### config.mk
export PLATFORM = asap7
export DESIGN_NAME = variable_rshift_pipe
export DESIGN_NICKNAME = d
export VERILOG_FILES = /design/src/rtl/variable_rshift_pipe_pkg.sv /design/src/rtl/variable_rshift_pipe_rshift_stage.sv /design/src/rtl/variable_rshift_pipe.sv
export SDC_FILE = /design/constraint.sdc
export NUM_CORES = 1
export LEC_CHECK = 0
export ABC_AREA = 1
export ABC_CLOCK_PERIOD_IN_PS = 510
export BUFFER_PORTS_ARGS = -buffer_cell BUFx2_ASAP7_75t_R
export CAP_MARGIN = 25
export CORE_MARGIN = 1.2
export CORE_UTILIZATION = 55
export CORNER = BC
export CTS_BUF_LIST = BUFx16f_ASAP7_75t_R
export DETAILED_ROUTE_END_ITERATION = 16
export PLACE_DENSITY = 0.76
export SETUP_SLACK_MARGIN = 40.0
export SLEW_MARGIN = 10
export SYNTH_ARGS = -nofsm -noshare
export SYNTH_HDL_FRONTEND = slang
export SYNTH_HIERARCHICAL = 1
export SYNTH_MINIMUM_KEEP_SIZE = 0
export SYNTH_SLANG_ARGS = --single-unit
### constraint.sdc
# times in ps, capacitances in fF
create_clock -name clk -period 510 [get_ports clk]
set_input_delay 76.5 -clock clk [delete_from_list [all_inputs] [get_ports clk]]
set_output_delay 76.5 -clock clk [all_outputs]
set_load 2 [all_outputs]
### src/rtl/variable_rshift_pipe_pkg.sv
// Shared definitions for the pipelined right shifter: fill-mode encoding,
// default width and the log2 helper used to size the shift-amount port.
package variable_rshift_pipe_pkg;

  typedef enum logic {
    FILL_ZERO = 1'b0,
    FILL_SIGN = 1'b1
  } fill_mode_e;

  localparam int DEF_DATA_W = 16;

  function automatic int clog2(input int value);
    int res;
    res = 0;
    while ((1 << res) < value) res = res + 1;
    return res;
  endfunction

endpackage

### src/rtl/variable_rshift_pipe_rshift_stage.sv
// One pipeline stage: registered conditional right shift (or rotate) by SHAMT, 1 cycle.
// Holds data and valid whenever i_en is low; async active-low reset clears both.
module variable_rshift_pipe_rshift_stage
  import variable_rshift_pipe_pkg::*;
#(
  parameter int DATA_W = DEF_DATA_W,
  parameter int SHAMT  = 1
) (
  input  logic              clk,
  input  logic              rst,
  input  logic              i_en,
  input  logic              i_vld,
  input  logic              i_sel,
  input  logic              i_fill,
  input  logic              i_rot,
  input  logic [DATA_W-1:0] i_dat,
  output logic              o_vld,
  output logic [DATA_W-1:0] o_dat
);

  logic [DATA_W-1:0] w_shifted;
  logic              r_vld;
  logic [DATA_W-1:0] r_dat;

  always_comb begin
    w_shifted = i_dat;
    if (i_sel) begin
      if (i_rot) w_shifted = {i_dat[SHAMT-1:0], i_dat[DATA_W-1:SHAMT]};
      else       w_shifted = {{SHAMT{i_fill}}, i_dat[DATA_W-1:SHAMT]};
    end
  end

  // Data moves even for bubbles; only the valid bit marks a real beat.
  always_ff @(posedge clk or negedge rst) begin
    if (!rst) begin
      r_vld <= 1'b0;
      r_dat <= '0;
    end else if (i_en) begin
      r_vld <= i_vld;
      r_dat <= w_shifted;
    end
  end

  assign o_vld = r_vld;
  assign o_dat = r_dat;

endmodule

### src/rtl/variable_rshift_pipe.sv
// Pipelined variable right shifter (log/arith), SHIFT_W-cycle latency, 1 beat/cycle.
// Whole pipe stalls while out_valid && !out_ready; in_ready mirrors that. ROTATE_EN adds in_rot.
module variable_rshift_pipe
  import variable_rshift_pipe_pkg::*;
#(
  parameter  int DATA_W  = DEF_DATA_W,
  localparam int SHIFT_W = clog2(DATA_W)
) (
  input  logic               clk,
  input  logic               rst,
  input  logic               in_valid,
  output logic               in_ready,
  input  logic [DATA_W-1:0]  in_data,
  input  logic [SHIFT_W-1:0] in_shamt,
  input  logic               in_arith,
`ifdef ROTATE_EN
  input  logic               in_rot,
`endif
  output logic               out_valid,
  input  logic               out_ready,
  output logic [DATA_W-1:0]  out_data
);

  localparam int SB_W = SHIFT_W - 1;

  logic                         w_adv;
  logic [SHIFT_W:0]             w_vld;
  logic [SHIFT_W:0][DATA_W-1:0] w_dat;
  logic [SHIFT_W-1:0]           w_sel;
  logic [SHIFT_W-1:0]           w_fill;
  logic [SHIFT_W-1:0]           w_rot;
  fill_mode_e                   w_mode;
  logic [SB_W-1:0]              r_fill_pipe;
  logic [SB_W-1:0]              r_rot_pipe;

  assign w_adv     = !w_vld[SHIFT_W] || out_ready;
  assign in_ready  = w_adv;
  assign out_valid = w_vld[SHIFT_W];
  assign out_data  = w_dat[SHIFT_W];

  assign w_vld[0]  = in_valid;
  assign w_dat[0]  = in_data;
  assign w_sel[0]  = in_shamt[0];
  assign w_mode    = in_arith ? FILL_SIGN : FILL_ZERO;
  assign w_fill[0] = (w_mode == FILL_SIGN) ? in_data[DATA_W-1] : 1'b0;
`ifdef ROTATE_EN
  assign w_rot[0]  = in_rot;
`else
  assign w_rot[0]  = 1'b0;
`endif

  // Fill and rotate flags ride alongside the data, one register per stage.
  always_ff @(posedge clk or negedge rst) begin
    if (!rst) begin
      r_fill_pipe <= '0;
      r_rot_pipe  <= '0;
    end else if (w_adv) begin
      r_fill_pipe <= SB_W'({r_fill_pipe, w_fill[0]});
      r_rot_pipe  <= SB_W'({r_rot_pipe, w_rot[0]});
    end
  end

  // Shamt bit k is delayed k cycles so it meets its data at stage k and then dies.
  for (genvar k = 1; k < SHIFT_W; k++) begin : g_side
    localparam int DLY_W = k;
    logic [DLY_W-1:0] r_amt_dly;

    always_ff @(posedge clk or negedge rst) begin
      if (!rst)       r_amt_dly <= '0;
      else if (w_adv) r_amt_dly <= DLY_W'({r_amt_dly, in_shamt[k]});
    end

    assign w_sel[k]  = r_amt_dly[DLY_W-1];
    assign w_fill[k] = r_fill_pipe[k-1];
    assign w_rot[k]  = r_rot_pipe[k-1];
  end

  for (genvar k = 0; k < SHIFT_W; k++) begin : g_stage
    variable_rshift_pipe_rshift_stage #(
      .DATA_W (DATA_W),
      .SHAMT  (1 << k)
    ) u_stage (
      .clk    (clk),
      .rst    (rst),
      .i_en   (w_adv),
      .i_vld  (w_vld[k]),
      .i_sel  (w_sel[k]),
      .i_fill (w_fill[k]),
      .i_rot  (w_rot[k]),
      .i_dat  (w_dat[k]),
      .o_vld  (w_vld[k+1]),
      .o_dat  (w_dat[k+1])
    );
  end

endmodule

## Word-level counts from Yosys, hierarchy flattened

Cells that the tools add are included.

| cells by class | value |
|---|---|
| multiplexer cells | 6 |
| reductions and logical operators | 2 |

Operators with widths:

| cell | number |
|---|---|
| 16-bit two-way mux | 4 |
| 1-bit two-way mux | 2 |
| 1-bit logical NOT | 1 |
| 1-bit logical OR | 1 |

| word-level totals | value |
|---|---|
| output and inout bits | 18 |
| register bits after elaboration | 77 |
| input port bits | 25 |
| logic and storage cells | 20 |

## Longest topological paths before layout

Gate-level depths: netlist (run 1).

| logic depth | value |
|---|---|
| depth in word-level cells | 3 |
| mapped depth | 8 |

## Hierarchy

Netlist (run 1), hierarchy kept.

By module, submodules not included:

| module | cells an instance | seq. area each (um^2) | times used | area an instance (um^2) |
|---|---|---|---|---|
| variable_rshift_pipe_rshift_stage at g_stage[3].u_stage | 119 | 6.444 | 1 | 16.417 |
| variable_rshift_pipe_rshift_stage at g_stage[2].u_stage | 107 | 6.444 | 1 | 15.076 |
| variable_rshift_pipe_rshift_stage at g_stage[1].u_stage | 102 | 6.444 | 1 | 14.915 |
| variable_rshift_pipe_rshift_stage at g_stage[0].u_stage | 99 | 6.444 | 1 | 14.522 |
| variable_rshift_pipe | 52 | 3.412 | 1 | 6.838 |

## Least setup slack after synthesis (run 1)

OpenSTA, ideal clock, no wires.

| path | value |
|---|---|
| path type | input-to-reg |
| start | input port out_ready |
| end | register g_stage[3].u_stage.r_dat[11] |
| slack | 307.7 ps |
| data required time | 495.1 ps |
| setup time | 14.9 ps |
| buffers on the path | 2 |
| arrival time | 187.4 ps |
| stages on the path | 8 |
| path through | INVx4 > NAND2x2 > BUFx12f > INVx11 > BUFx12f > AOI21x1 > OAI21x1 > NAND2x2 |

| on the way | value |
|---|---|
| word-level cells in the longest chain between the ends | 1 |

Ends and longest elaborated chain:

| element | line | text |
|---|---|---|
| from (decl) | variable_rshift_pipe.sv:20 | `input logic out_ready,` |
| 1-bit logical OR | variable_rshift_pipe.sv:36 | `assign w_adv = !w_vld[SHIFT_W] \|\| out_ready;` |
| named net in_ready | variable_rshift_pipe.sv:12 | `output logic in_ready,` |
| to (signal assigned) | variable_rshift_pipe_rshift_stage.sv:40 | `r_dat <= w_shifted;` |
| to (decl) | variable_rshift_pipe_rshift_stage.sv:23 | `logic [DATA_W-1:0] r_dat;` |

The timed path passes the listed nets, and every way through them passes these cells.
A chain may end at the register's enable or synchronous reset.

## Worst setup path in the final report (run 1)

| path | value |
|---|---|
| start | register g_stage[3].u_stage.r_vld |
| end | output port in_ready |

| on the way | value |
|---|---|
| word-level cells in the longest chain between the ends | 2 |

Ends and longest elaborated chain:

| element | line | text |
|---|---|---|
| from (decl) | variable_rshift_pipe_rshift_stage.sv:22 | `logic r_vld;` |
| from (signal assigned) | variable_rshift_pipe_rshift_stage.sv:39 | `r_vld <= i_vld;` |
| 1-bit logical NOT | variable_rshift_pipe.sv:36 |  |
| 1-bit logical OR | variable_rshift_pipe.sv:36 |  |
| to (decl) | variable_rshift_pipe.sv:12 |  |

No other way between the ends.

==> results.toml, run 1 <==
[power_and_ir_drop]
ir_worst_vdd_mv = 7.426
clockPowerShare_pct = 19.4
p_leak_nw = 33.51
p_int_uw = 769.2
power-per-cell-area_nw_per_um2 = 17310
sw_frac_of_total_pct = 42.07
p_sw_uw = 558.6
seqPwrFrac_pct = 33.8
comb_power_share_pct = 46.8

[sta]
rsz0062_at_grt = "false"
skew_ps = 2.452
setup_ws_ps = 207.3
period_needed_ps = 302.7
setup-violations-final = 0
tightest_slew_ps = 200.6
max_freq_mhz = 3304
slew_headroom_pct = 37.30
finalHoldViolCount = 0
fin_tns_setup_ps = 0
hold_slack_ps = 39.47
fin_crit_sh_pct = 59.35
finalMaxSlewViolations = 0

[global_routing]
use_m2_pct = 16.56
grtUsageTotal_pct = 7.587
first_global_vias = 4012
grt_pass1_wl_um = 1833
busiest_layer = "M2"
grt.overflow.total = 0
use_m4_pct = 2.209
grt_max_degree = 45
grt_use_m3_pct = 15.69

[placement]
dp_hpwl_um = 812.3
dp_slack_ps = 203.1
gp_congestion = 0.5633
numPortBuffers = 42

[route]
wl_m3_um = 537
wl_m2_um = 403
num_vias = 4013
viasPerCell = 5.928
first_iter_violations = 85
wl_per_cell_um = 1.544
final_antenna_net_count = 0
remaining_drc_errors = 0
firstDrtPassIters = 4
wl_m4_um = 77
drt_wl_total_um = 1045

[floorplanning]
die_area_um2 = 182.3
ios = 43
start_util_pct = 56.96
core_um2 = 119.0
dieHeight_um = 13.50
row_count = 40
die_w_um = 13.50

[clock_network]
hold_buffers = 0
post_cts_resized = 0
cts_tree = "built"
postCtsSetupBuffers = 0
root_buffer = "BUFx16f"
cts_sinks = 77
clock_latency_ps = 36
clkSlewWorstSetupHoldPaths_ps = 8
numCtsBuffers = 9
htreeDepth = 3
clk_path_buf_depth = 2

[layout]
drive_gt1_share_pct = 15.24
antenna_cells = 0
fillers = 650
syn2layout_area_growth_pct = 13.21
final_nets = 618

[synth]
synthXorXnorAreaFrac_pct = 0
synth_most_common_cell = "INVx1"
synth_comb_area_leader = "compound AO/OA/AOI/OAI gates"
ys_top_cells_by_area = "DFFASRHQNx1 (43%), OAI21x1 (11%), OAI22x1 (10%)"
synthSimpleGateAreaFrac_pct = 17.36
syn-mean-instance-area_um2 = 0.1415
ys_warn_count = 36
synthAdderAreaFrac_pct = 0
synthArstFlopShare_pct = 100.0
yosys-top-cells-count = "INVx1 (97), DFFASRHQNx1 (77), OAI21x1 (66)"
synth_top_cell_by_area = "DFFASRHQNx1"
synth_top_area_share_pct = 43.07
ys_ff_latch = 77
synth_ff_type = "DFFASRHQNx1"
syn_area_um2 = 67.77
ys_types = 26
synth-seq-area-share_pct = 43.07
synth_compound_area_share_pct = 25.26
syn_inst = 479

[setup_path]
slowest_stage = "NAND2x2"
crit_path_max_fanout = 44
reg2reg_slack_ps = 222
cpPeakStageDelay_ps = 86
required_ps = 434
r2r-start = "g_stage[3].u_stage/o_vld$_DFFE_PN0P_"
end_kind = "output port"
path_cells = "INVx1 -> NAND2x2 -> BUFx2"
worst-setup-path-type = "reg2out"
start_kind = "register"
crit_start = "g_stage[3].u_stage/o_vld$_DFFE_PN0P_"
cp_num_buf_inv = 2
cp.arrival_ps = 226
reg2reg_to = "g_stage[0].u_stage/o_dat[14]$_DFFE_PN0P_"
reg2reg_depth = 5
cpLargestDelayFamily = "simple AND/OR/NAND/NOR gates"

[hold_path]
holdPathEnd = "g_stage[1].u_stage/o_dat[10]$_DFFE_PN0P_"
worst_hold_path.num_cells = 1
min_from = "g_stage[1].u_stage/o_dat[10]$_DFFE_PN0P_"
holdCritPathClass = "reg2reg"

[flow_run]
cap_violations = 0

[run_status]
outcome = "finished, final reports clean"
[cell families after synthesis]
logic type / count (synthesis)
AO/OA/AOI/OAI: 136
buffers and inverters: 131
AND/OR/NAND/NOR: 129
flip-flops: 77
other: 6
[worst max-delay path by stage]
stage                                                     endpoint  slack [ps]  cells past startpoint
after CTS                                                 in_ready         204                      3
after detailed placement  g_stage[3].u_stage/o_dat[11]$_DFFE_PN0P_         203                      8
after global routing                                      in_ready         198                      3
after floorplan           g_stage[3].u_stage/o_dat[11]$_DFFE_PN0P_         308                      8
after global placement    g_stage[3].u_stage/o_dat[11]$_DFFE_PN0P_         207                      8
final                                                     in_ready         207                      3
[routing by layer]
metal | share of wire (%) | up-vias
M5 | 2.6 | 0
M3 | 51 | 146
M6 | 0 | 0
M2 | 39 | 2217
M7 | 0 | -
M1 | - | 1627
M4 | 7.4 | 23
[placed cells by master (no fill, tap or decap)]
master	n
INVx11	1
BUFx3	2
OAI21x1	66
NAND3x1	1
AO21x1	5
INVx1	99
OR2x2	1
NOR2x2	3
BUFx16f	11
BUFx2	42
NAND2x2	4
TIELOx1	11
INVx5	1
NAND2x1	53
OAI22x1	48
INVx2	5
AOI21x1	17
INVx6	1
NOR2x1	52
BUFx6f	1
TIEHIx1	77
DFFASRHQNx1	77
INVx4	1
AND2x2	15
INVx8	3
[per-stage QoR]
stage / utilization, % / area (µm²) / power [mW] / instances
3_3_place_gp: 61.25 / 72.87 / 1.063 / 660
3_5_place_dp: 61.79 / 73.51 / 1.074 / 662
5_1_grt: 64.49 / 76.72 / 1.377 / 677
6_report: 64.49 / 76.72 / 1.328 / 677
4_1_cts: 64.49 / 76.72 / 1.332 / 677
2_1_floorplan: - / 71.35 / 1.024 / 561
[registers in the layout (all words and copies together), names as in the netlist]
signal and cells:
g_stage.u_stage/o_vld 4, g_stage.u_stage/o_dat 64, g_side.r_amt_dly 6, r_fill_pipe 3
[power groups by stage]
stage               clock [mW]  combinational [mW]  sequential, mW
finish                   0.258               0.622           0.449
CTS                      0.260               0.623           0.449
detailed placement           0               0.621           0.453
global placement             0               0.610           0.452
global route             0.267               0.656           0.455
floorplan                    0               0.583           0.441
[final cells by class]
type	instances	area (µm²)	share of cell area, %
Clock buffer	9	2.887	3.763
Clock inverter	6	0.3208	0.4181
Multi-Input combinational cell	265	28.88	37.65
Sequential cell	77	29.19	38.05
Tap cell	80	2.333	3.041
Inverter	105	5.234	6.822
Tie cell	88	3.849	5.017
Timing Repair Buffer	47	4.024	5.245
Note: power is estimated with default switching activity, not from simulation.
==> run 2, diff against run 1 <==
--- a/config.mk
+++ b/config.mk
@@ -5,16 +5,16 @@
 export SDC_FILE = /design/constraint.sdc
 export NUM_CORES = 1
 export LEC_CHECK = 0
-export ABC_AREA = 1
-export ABC_CLOCK_PERIOD_IN_PS = 510
+export ABC_AREA = 0
+export ABC_CLOCK_PERIOD_IN_PS = 270
 export BUFFER_PORTS_ARGS = -buffer_cell BUFx2_ASAP7_75t_R
 export CAP_MARGIN = 25
 export CORE_MARGIN = 1.2
-export CORE_UTILIZATION = 55
+export CORE_UTILIZATION = 54
 export CORNER = BC
 export CTS_BUF_LIST = BUFx16f_ASAP7_75t_R
 export DETAILED_ROUTE_END_ITERATION = 16
-export PLACE_DENSITY = 0.76
+export PLACE_DENSITY = 0.78
 export SETUP_SLACK_MARGIN = 40.0
 export SLEW_MARGIN = 10
 export SYNTH_ARGS = -nofsm -noshare
==> constraint.sdc (replaced) <==
# times in ps, capacitances in fF
create_clock -name clk -period 270 [get_ports clk]
set_input_delay 40.5 -clock clk [delete_from_list [all_inputs] [get_ports clk]]
set_output_delay 40.5 -clock clk [all_outputs]
set_load 2 [all_outputs]
==> run 2 against run 1 <==
Clock skew up 0.70 ps. Non-clock buffer count is 2 higher. Die area down 4.5%. Highest routed layer unchanged.
==> results.toml, run 2 <==
[global_routing]
grt_pass1_wl_um = 1670
first_global_vias = 3890
grtUsageTotal_pct = 7.029
grt_max_degree = 78
grt.overflow.total = 0

[layout]
layout_commonest_cell = "INVx1"
largest_reg_flops = 64
drive_gt1_share_pct = 26.22
layout_common_cells = "INVx1 (129), DFFASRHQNx1 (77), TIEHIx1 (77)"
syn2layout_area_growth_pct = 16.96
final_nets = 634
antenna_cells = 0
final_cells = 692

[clock_network]
clock_latency_ps = 38
clk_path_buf_depth = 2
htreeDepth = 3
clkSlewWorstSetupHoldPaths_ps = 8
numCtsBuffers = 9
post_cts_resized = 0
root_buffer = "BUFx16f"
cts_tree = "built"
cts_sinks = 77

[setup_path]
path_cells = "INVx1 -> NAND2x2 -> BUFx3 -> INVx3 -> OR3x1 -> OA211x2"
cp_num_buf_inv = 3
worst-setup-path-type = "reg2reg"
cp.arrival_ps = 250
cpLargestDelayFamily = "buffers and inverters"
slowest_stage = "DFFASRHQNx1"
start_kind = "register"
crit_path_max_fanout = 25
cpPeakStageDelay_ps = 38
required_ps = 300
end_kind = "register"

[sta]
period_needed_ps = 219.9
skew_ps = 3.151
fin_tns_setup_ps = 0
rsz0062_at_grt = "false"
finalMaxSlewViolations = 0
finalHoldViolCount = 0
max_freq_mhz = 4547
fin_crit_sh_pct = 81.45
tightest_slew_ps = 141.5
slew_headroom_pct = 55.80
setup-violations-final = 0

[synth]
syn_area_um2 = 62.93
synth_top_cell_by_area = "DFFASRHQNx1"
syn-mean-instance-area_um2 = 0.1306
ys_warn_count = 36
synth-seq-area-share_pct = 46.39
synthArstFlopShare_pct = 100.0
synth_most_common_cell = "INVx1"
synth_top_area_share_pct = 46.39
ys_ff_latch = 77
synth_ff_type = "DFFASRHQNx1"
ys_types = 24
yosys-top-cells-count = "INVx1 (129), DFFASRHQNx1 (77), NAND2x1 (67)"
syn_inst = 482
ys_top_cells_by_area = "DFFASRHQNx1 (46%), OA211x2 (12%), AOI21x1 (9.5%)"

[run_status]
outcome = "finished, final reports clean"

[placement]
dp_cells = 674
dp_hpwl_um = 707.1
numPortBuffers = 42
gp_congestion = 0.5629

[floorplanning]
row_count = 39
core_um2 = 113.2
die_w_um = 13.19
dieHeight_um = 13.19
start_util_pct = 55.61
ios = 43
die_area_um2 = 174.1

[hold_path]
holdCritPathClass = "in2async"

[power_and_ir_drop]
p_leak_nw = 33.00
power-per-cell-area_nw_per_um2 = 32580
ir_worst_vdd_mv = 16.69
power.total_mw = 2.398

[route]
first_iter_violations = 99
wl_per_cell_um = 1.341
viasPerCell = 5.844
drt_wl_total_um = 928
firstDrtPassIters = 4
final_antenna_net_count = 0
num_vias = 4044
remaining_drc_errors = 0

[flow_run]
cap_violations = 0
## run 2: metrics by stage
stage,hold WS (ps),utilization [%],setup WS [ps],instance area (µm²)
after floorplan,23.60,-,68.43,66.86
after global placement,38.36,61.98,48.50,70.13
after detailed placement,39.04,61.98,45.72,70.13
after CTS,16.71,65.04,52.45,73.60
after global routing,16.40,65.04,44.64,73.60
final,12.01,65.04,50.09,73.60
## run 2: metal layers
metal / vias to the layer above / global-route usage (%) / wire, µm
M7: - / 0 / 0
M6: 0 / 0 / 0
M5: 0 / 2.397 / 26
M4: 24 / 2.285 / 69
M3: 168 / 15.18 / 496
M2: 2189 / 14.35 / 336
M1: 1663 / - / -
## run 2: kinds of logic (layout without fill, tap and decap cells)
kind of cell	count (synthesis)	after routing	share of synthesized area (%)
buf+inv	158	199	13.97
compound gates	134	134	24.26
flops	77	77	46.39
simple gates	107	108	14.97
other cells	6	96	0.4171
## run 2: repair_timing
item,4_1_cts,5_1_grt
setup endpoints to repair,1,0
setup buffers,1,0
hold buffers,0,0
## run 2: area by class of cell
cell class                      count  area, µm²
Clock buffer                        9      2.887
Clock inverter                      7     0.4082
Fill cell                         647      39.56
Inverter                          134      6.080
Multi-Input combinational cell    242      24.77
Sequential cell                    77      29.19
Tap cell                           78      2.274
Tie cell                           96      4.199
Timing Repair Buffer               49      3.791
## run 2: worst paths after layout
| kind | endpoint | slack, ps | from | depth (start not counted) |
|---|---|---|---|---|
| hold / removal | g_stage[3].u_stage/o_dat[2]$_DFFE_PN0P_ | 12 | rst | 2 |
| max in group asynchronous | g_stage[0].u_stage/o_dat[9]$_DFFE_PN0P_ | 210 | rst | 2 |
| setup / recovery | g_stage[3].u_stage/o_dat[9]$_DFFE_PN0P_ | 50 | g_stage[3].u_stage/o_vld$_DFFE_PN0P_ | 6 |
| setup reg to reg | g_stage[3].u_stage/o_dat[9]$_DFFE_PN0P_ | 50 | g_stage[3].u_stage/o_vld$_DFFE_PN0P_ | 6 |
| min in group clk | g_side[3].r_amt_dly[0]$_DFFE_PN0P_ | 18 | in_shamt[3] | 2 |
| hold reg to reg | g_side[3].r_amt_dly[2]$_DFFE_PN0P_ | 38 | g_side[3].r_amt_dly[1]$_DFFE_PN0P_ | 1 |
## run 2: where the power goes
group / internal (mW) / leakage [nW] / total [mW] / switching, mW
Sequential: 0.726 / 9.14 / 0.871 / 0.145
Clock: 0.309 / 3.16 / 0.489 / 0.179
Combinational: 0.488 / 20.7 / 1.04 / 0.549
Total: 1.52 / 33.0 / 2.40 / 0.874
==> run 3, diff against run 2 <==
--- a/config.mk
+++ b/config.mk
@@ -6,7 +6,7 @@
 export NUM_CORES = 1
 export LEC_CHECK = 0
 export ABC_AREA = 0
-export ABC_CLOCK_PERIOD_IN_PS = 270
+export ABC_CLOCK_PERIOD_IN_PS = 180
 export BUFFER_PORTS_ARGS = -buffer_cell BUFx2_ASAP7_75t_R
 export CAP_MARGIN = 25
 export CORE_MARGIN = 1.2
==> constraint.sdc (replaced) <==
# times in ps, capacitances in fF
create_clock -name clk -period 180 [get_ports clk]
set_input_delay 27 -clock clk [delete_from_list [all_inputs] [get_ports clk]]
set_output_delay 27 -clock clk [all_outputs]
set_load 2 [all_outputs]
==> run 3 against run 2 <==
Final cell count up 3.5%. Via count up 3.9%. Routed wire length up 12%. Register-to-register slack worse by 37 ps. Sequential cell count unchanged. Clock power up 52%. Largest cell class unchanged.
==> results.toml, run 3 (synthesis gave the netlist of run 2 again) <==
[setup_path]
r2r-start = "g_stage[3].u_stage/o_vld$_DFFE_PN0P_"
required_ps = 212
end_kind = "register"
reg2reg_depth = 7
worst-setup-path-type = "reg2reg"
cp.arrival_ps = 198
start_kind = "register"
reg2reg_to = "g_stage[1].u_stage/o_dat[14]$_DFFE_PN0P_"
crit_path_max_fanout = 8
reg2reg_slack_ps = 13

[layout]
final_core_util_pct = 68.50
antenna_cells = 0
fillers = 579
multiInputGateArea_um2 = 24.74
seq_area_um2 = 29.19
final_area_um2 = 77.51
final_nets = 658
layout_commonest_cell = "INVx1"
syn2layout_area_growth_pct = 23.17
largest_reg_flops = 64
layout_common_cells = "INVx1 (128), DFFASRHQNx1 (77), TIEHIx1 (77)"
drive_gt1_share_pct = 29.31

[route]
drt_wl_total_um = 1036
firstDrtPassIters = 4
viasPerCell = 5.867
remaining_drc_errors = 0
wl_m4_um = 74
wl_m2_um = 375
wl_m3_um = 554
first_iter_violations = 104
final_antenna_net_count = 0
wl_per_cell_um = 1.447
num_vias = 4201

[clock_network]
clk_path_buf_depth = 2
numCtsBuffers = 9
root_buffer = "BUFx16f"
clkSlewWorstSetupHoldPaths_ps = 8
clock_latency_ps = 37
cts_sinks = 77
hold_buffers = 0
htreeDepth = 3
cts_tree = "built"

[floorplanning]
ios = 43
start_util_pct = 55.61
die_area_um2 = 174.1
die_w_um = 13.19
core_um2 = 113.2
row_count = 39
dieHeight_um = 13.19

[sta]
max_freq_mhz = 5995
tightest_slew_ps = 92.21
finalMaxSlewViolations = 0
setup-violations-final = 0
skew_ps = 3.231
fin_crit_sh_pct = 92.66
rsz0062_at_grt = "true"
setup_ws_ps = 13.20
finalHoldViolCount = 0
period_needed_ps = 166.8
slew_headroom_pct = 71.18

[power_and_ir_drop]
p_sw_mw = 1.385
ir_worst_vdd_mv = 30.00
p_leak_nw = 37.81
clockPowerShare_pct = 19.4
p_int_mw = 2.428
comb_power_share_pct = 46.2
power.total_mw = 3.813
sw_frac_of_total_pct = 36.31
power-per-cell-area_nw_per_um2 = 49200
seqPwrFrac_pct = 34.4

[run_status]
outcome = "finished, final reports clean"

[placement]
dp_slack_ps = 10.59
dp_hpwl_um = 750.5
gp_congestion = 0.6019
numPortBuffers = 42
dpl_cell_area_um2 = 70.96

[hold_path]
holdCritPathClass = "in2async"

[global_routing]
grtUsageTotal_pct = 7.362
first_global_vias = 4051
grt_max_degree = 38
grt.overflow.total = 0
grt_pass1_wl_um = 1740

[flow_run]
cap_violations = 0
-- run 3: cell count changes in the layout (fill, tap and decap cells not counted), sizes merged --
cell	previous run	this run
BUF	58	82
NAND2	69	68
INV	141	142
-- run 3: final cells by class --
| class | count | share of cell area [%] |
|---|---|---|
| clock inverters | 7 | 0.5643 |
| inverters | 134 | 8.220 |
| clock buffers | 9 | 3.725 |
| tie cells | 96 | 5.418 |
| well taps | 78 | 2.935 |
| repair inverters | 1 | 0.1129 |
| flip-flops and latches | 77 | 37.66 |
| repair buffers | 73 | 9.443 |
| multi-input cells | 241 | 31.92 |
-- run 3: critical path: stages (launching register included) --
cell and delay, ps:
DFFASRHQNx1 41, INVx2 9, NAND2x2 19, BUFx6f 20, BUFx12f 15, INVx8 6, OR3x1 21, OA211x2 26
-- run 3: how the worst max path moves through the flow --
stage | from | to | slack (ps) | depth (start not counted)
floorplan | g_stage[3].u_stage/o_vld$_DFFE_PN0P_ | g_stage[3].u_stage/o_dat[10]$_DFFE_PN0P_ | -13 | 7
global placement | out_ready | g_stage[1].u_stage/o_dat[8]$_DFFE_PN0P_ | 13 | 7
detailed placement | out_ready | g_stage[1].u_stage/o_dat[8]$_DFFE_PN0P_ | 11 | 7
CTS | g_stage[3].u_stage/o_vld$_DFFE_PN0P_ | g_stage[3].u_stage/o_dat[10]$_DFFE_PN0P_ | 18 | 5
global route | g_stage[3].u_stage/o_vld$_DFFE_PN0P_ | g_stage[1].u_stage/o_dat[14]$_DFFE_PN0P_ | 9 | 7
finish | g_stage[3].u_stage/o_vld$_DFFE_PN0P_ | g_stage[1].u_stage/o_dat[14]$_DFFE_PN0P_ | 13 | 7
-- run 3: through the flow --
step                      std cells  setup TNS [ps]  hold slack (ps)
final                           716               0            1.215
after global routing            716               0            1.722
after CTS                       704               0           0.8135
after detailed placement        680               0            39.05
after global placement          680               0            38.45
after floorplan                 572          -206.2            10.10
-- run 3: power by group through the flow --
stage	Combinational (mW)	Clock (mW)	Sequential, mW
floorplan	1.47	0	1.29
global placement	1.57	0	1.32
detailed placement	1.59	0	1.33
CTS	1.68	0.744	1.32
global route	1.85	0.766	1.33
finish	1.76	0.741	1.31
-- run 3: layer usage --
metal	part of all wire [%]	track usage, %	vias up
M7	0	0	-
M3	53	16.02	193
M6	0	0	0
M4	7.1	2.218	30
M1	-	-	1710
M2	36	15.05	2268
M5	3.1	2.512	0
-- run 3: repair_timing --
item / 4_1_cts / 5_1_grt
setup buffers: 5 / 7
resized for setup: 24 / 22
pin swaps: 3 / 3
endpoints found under the setup margin: 68 / 75
cloned: 3 / 5
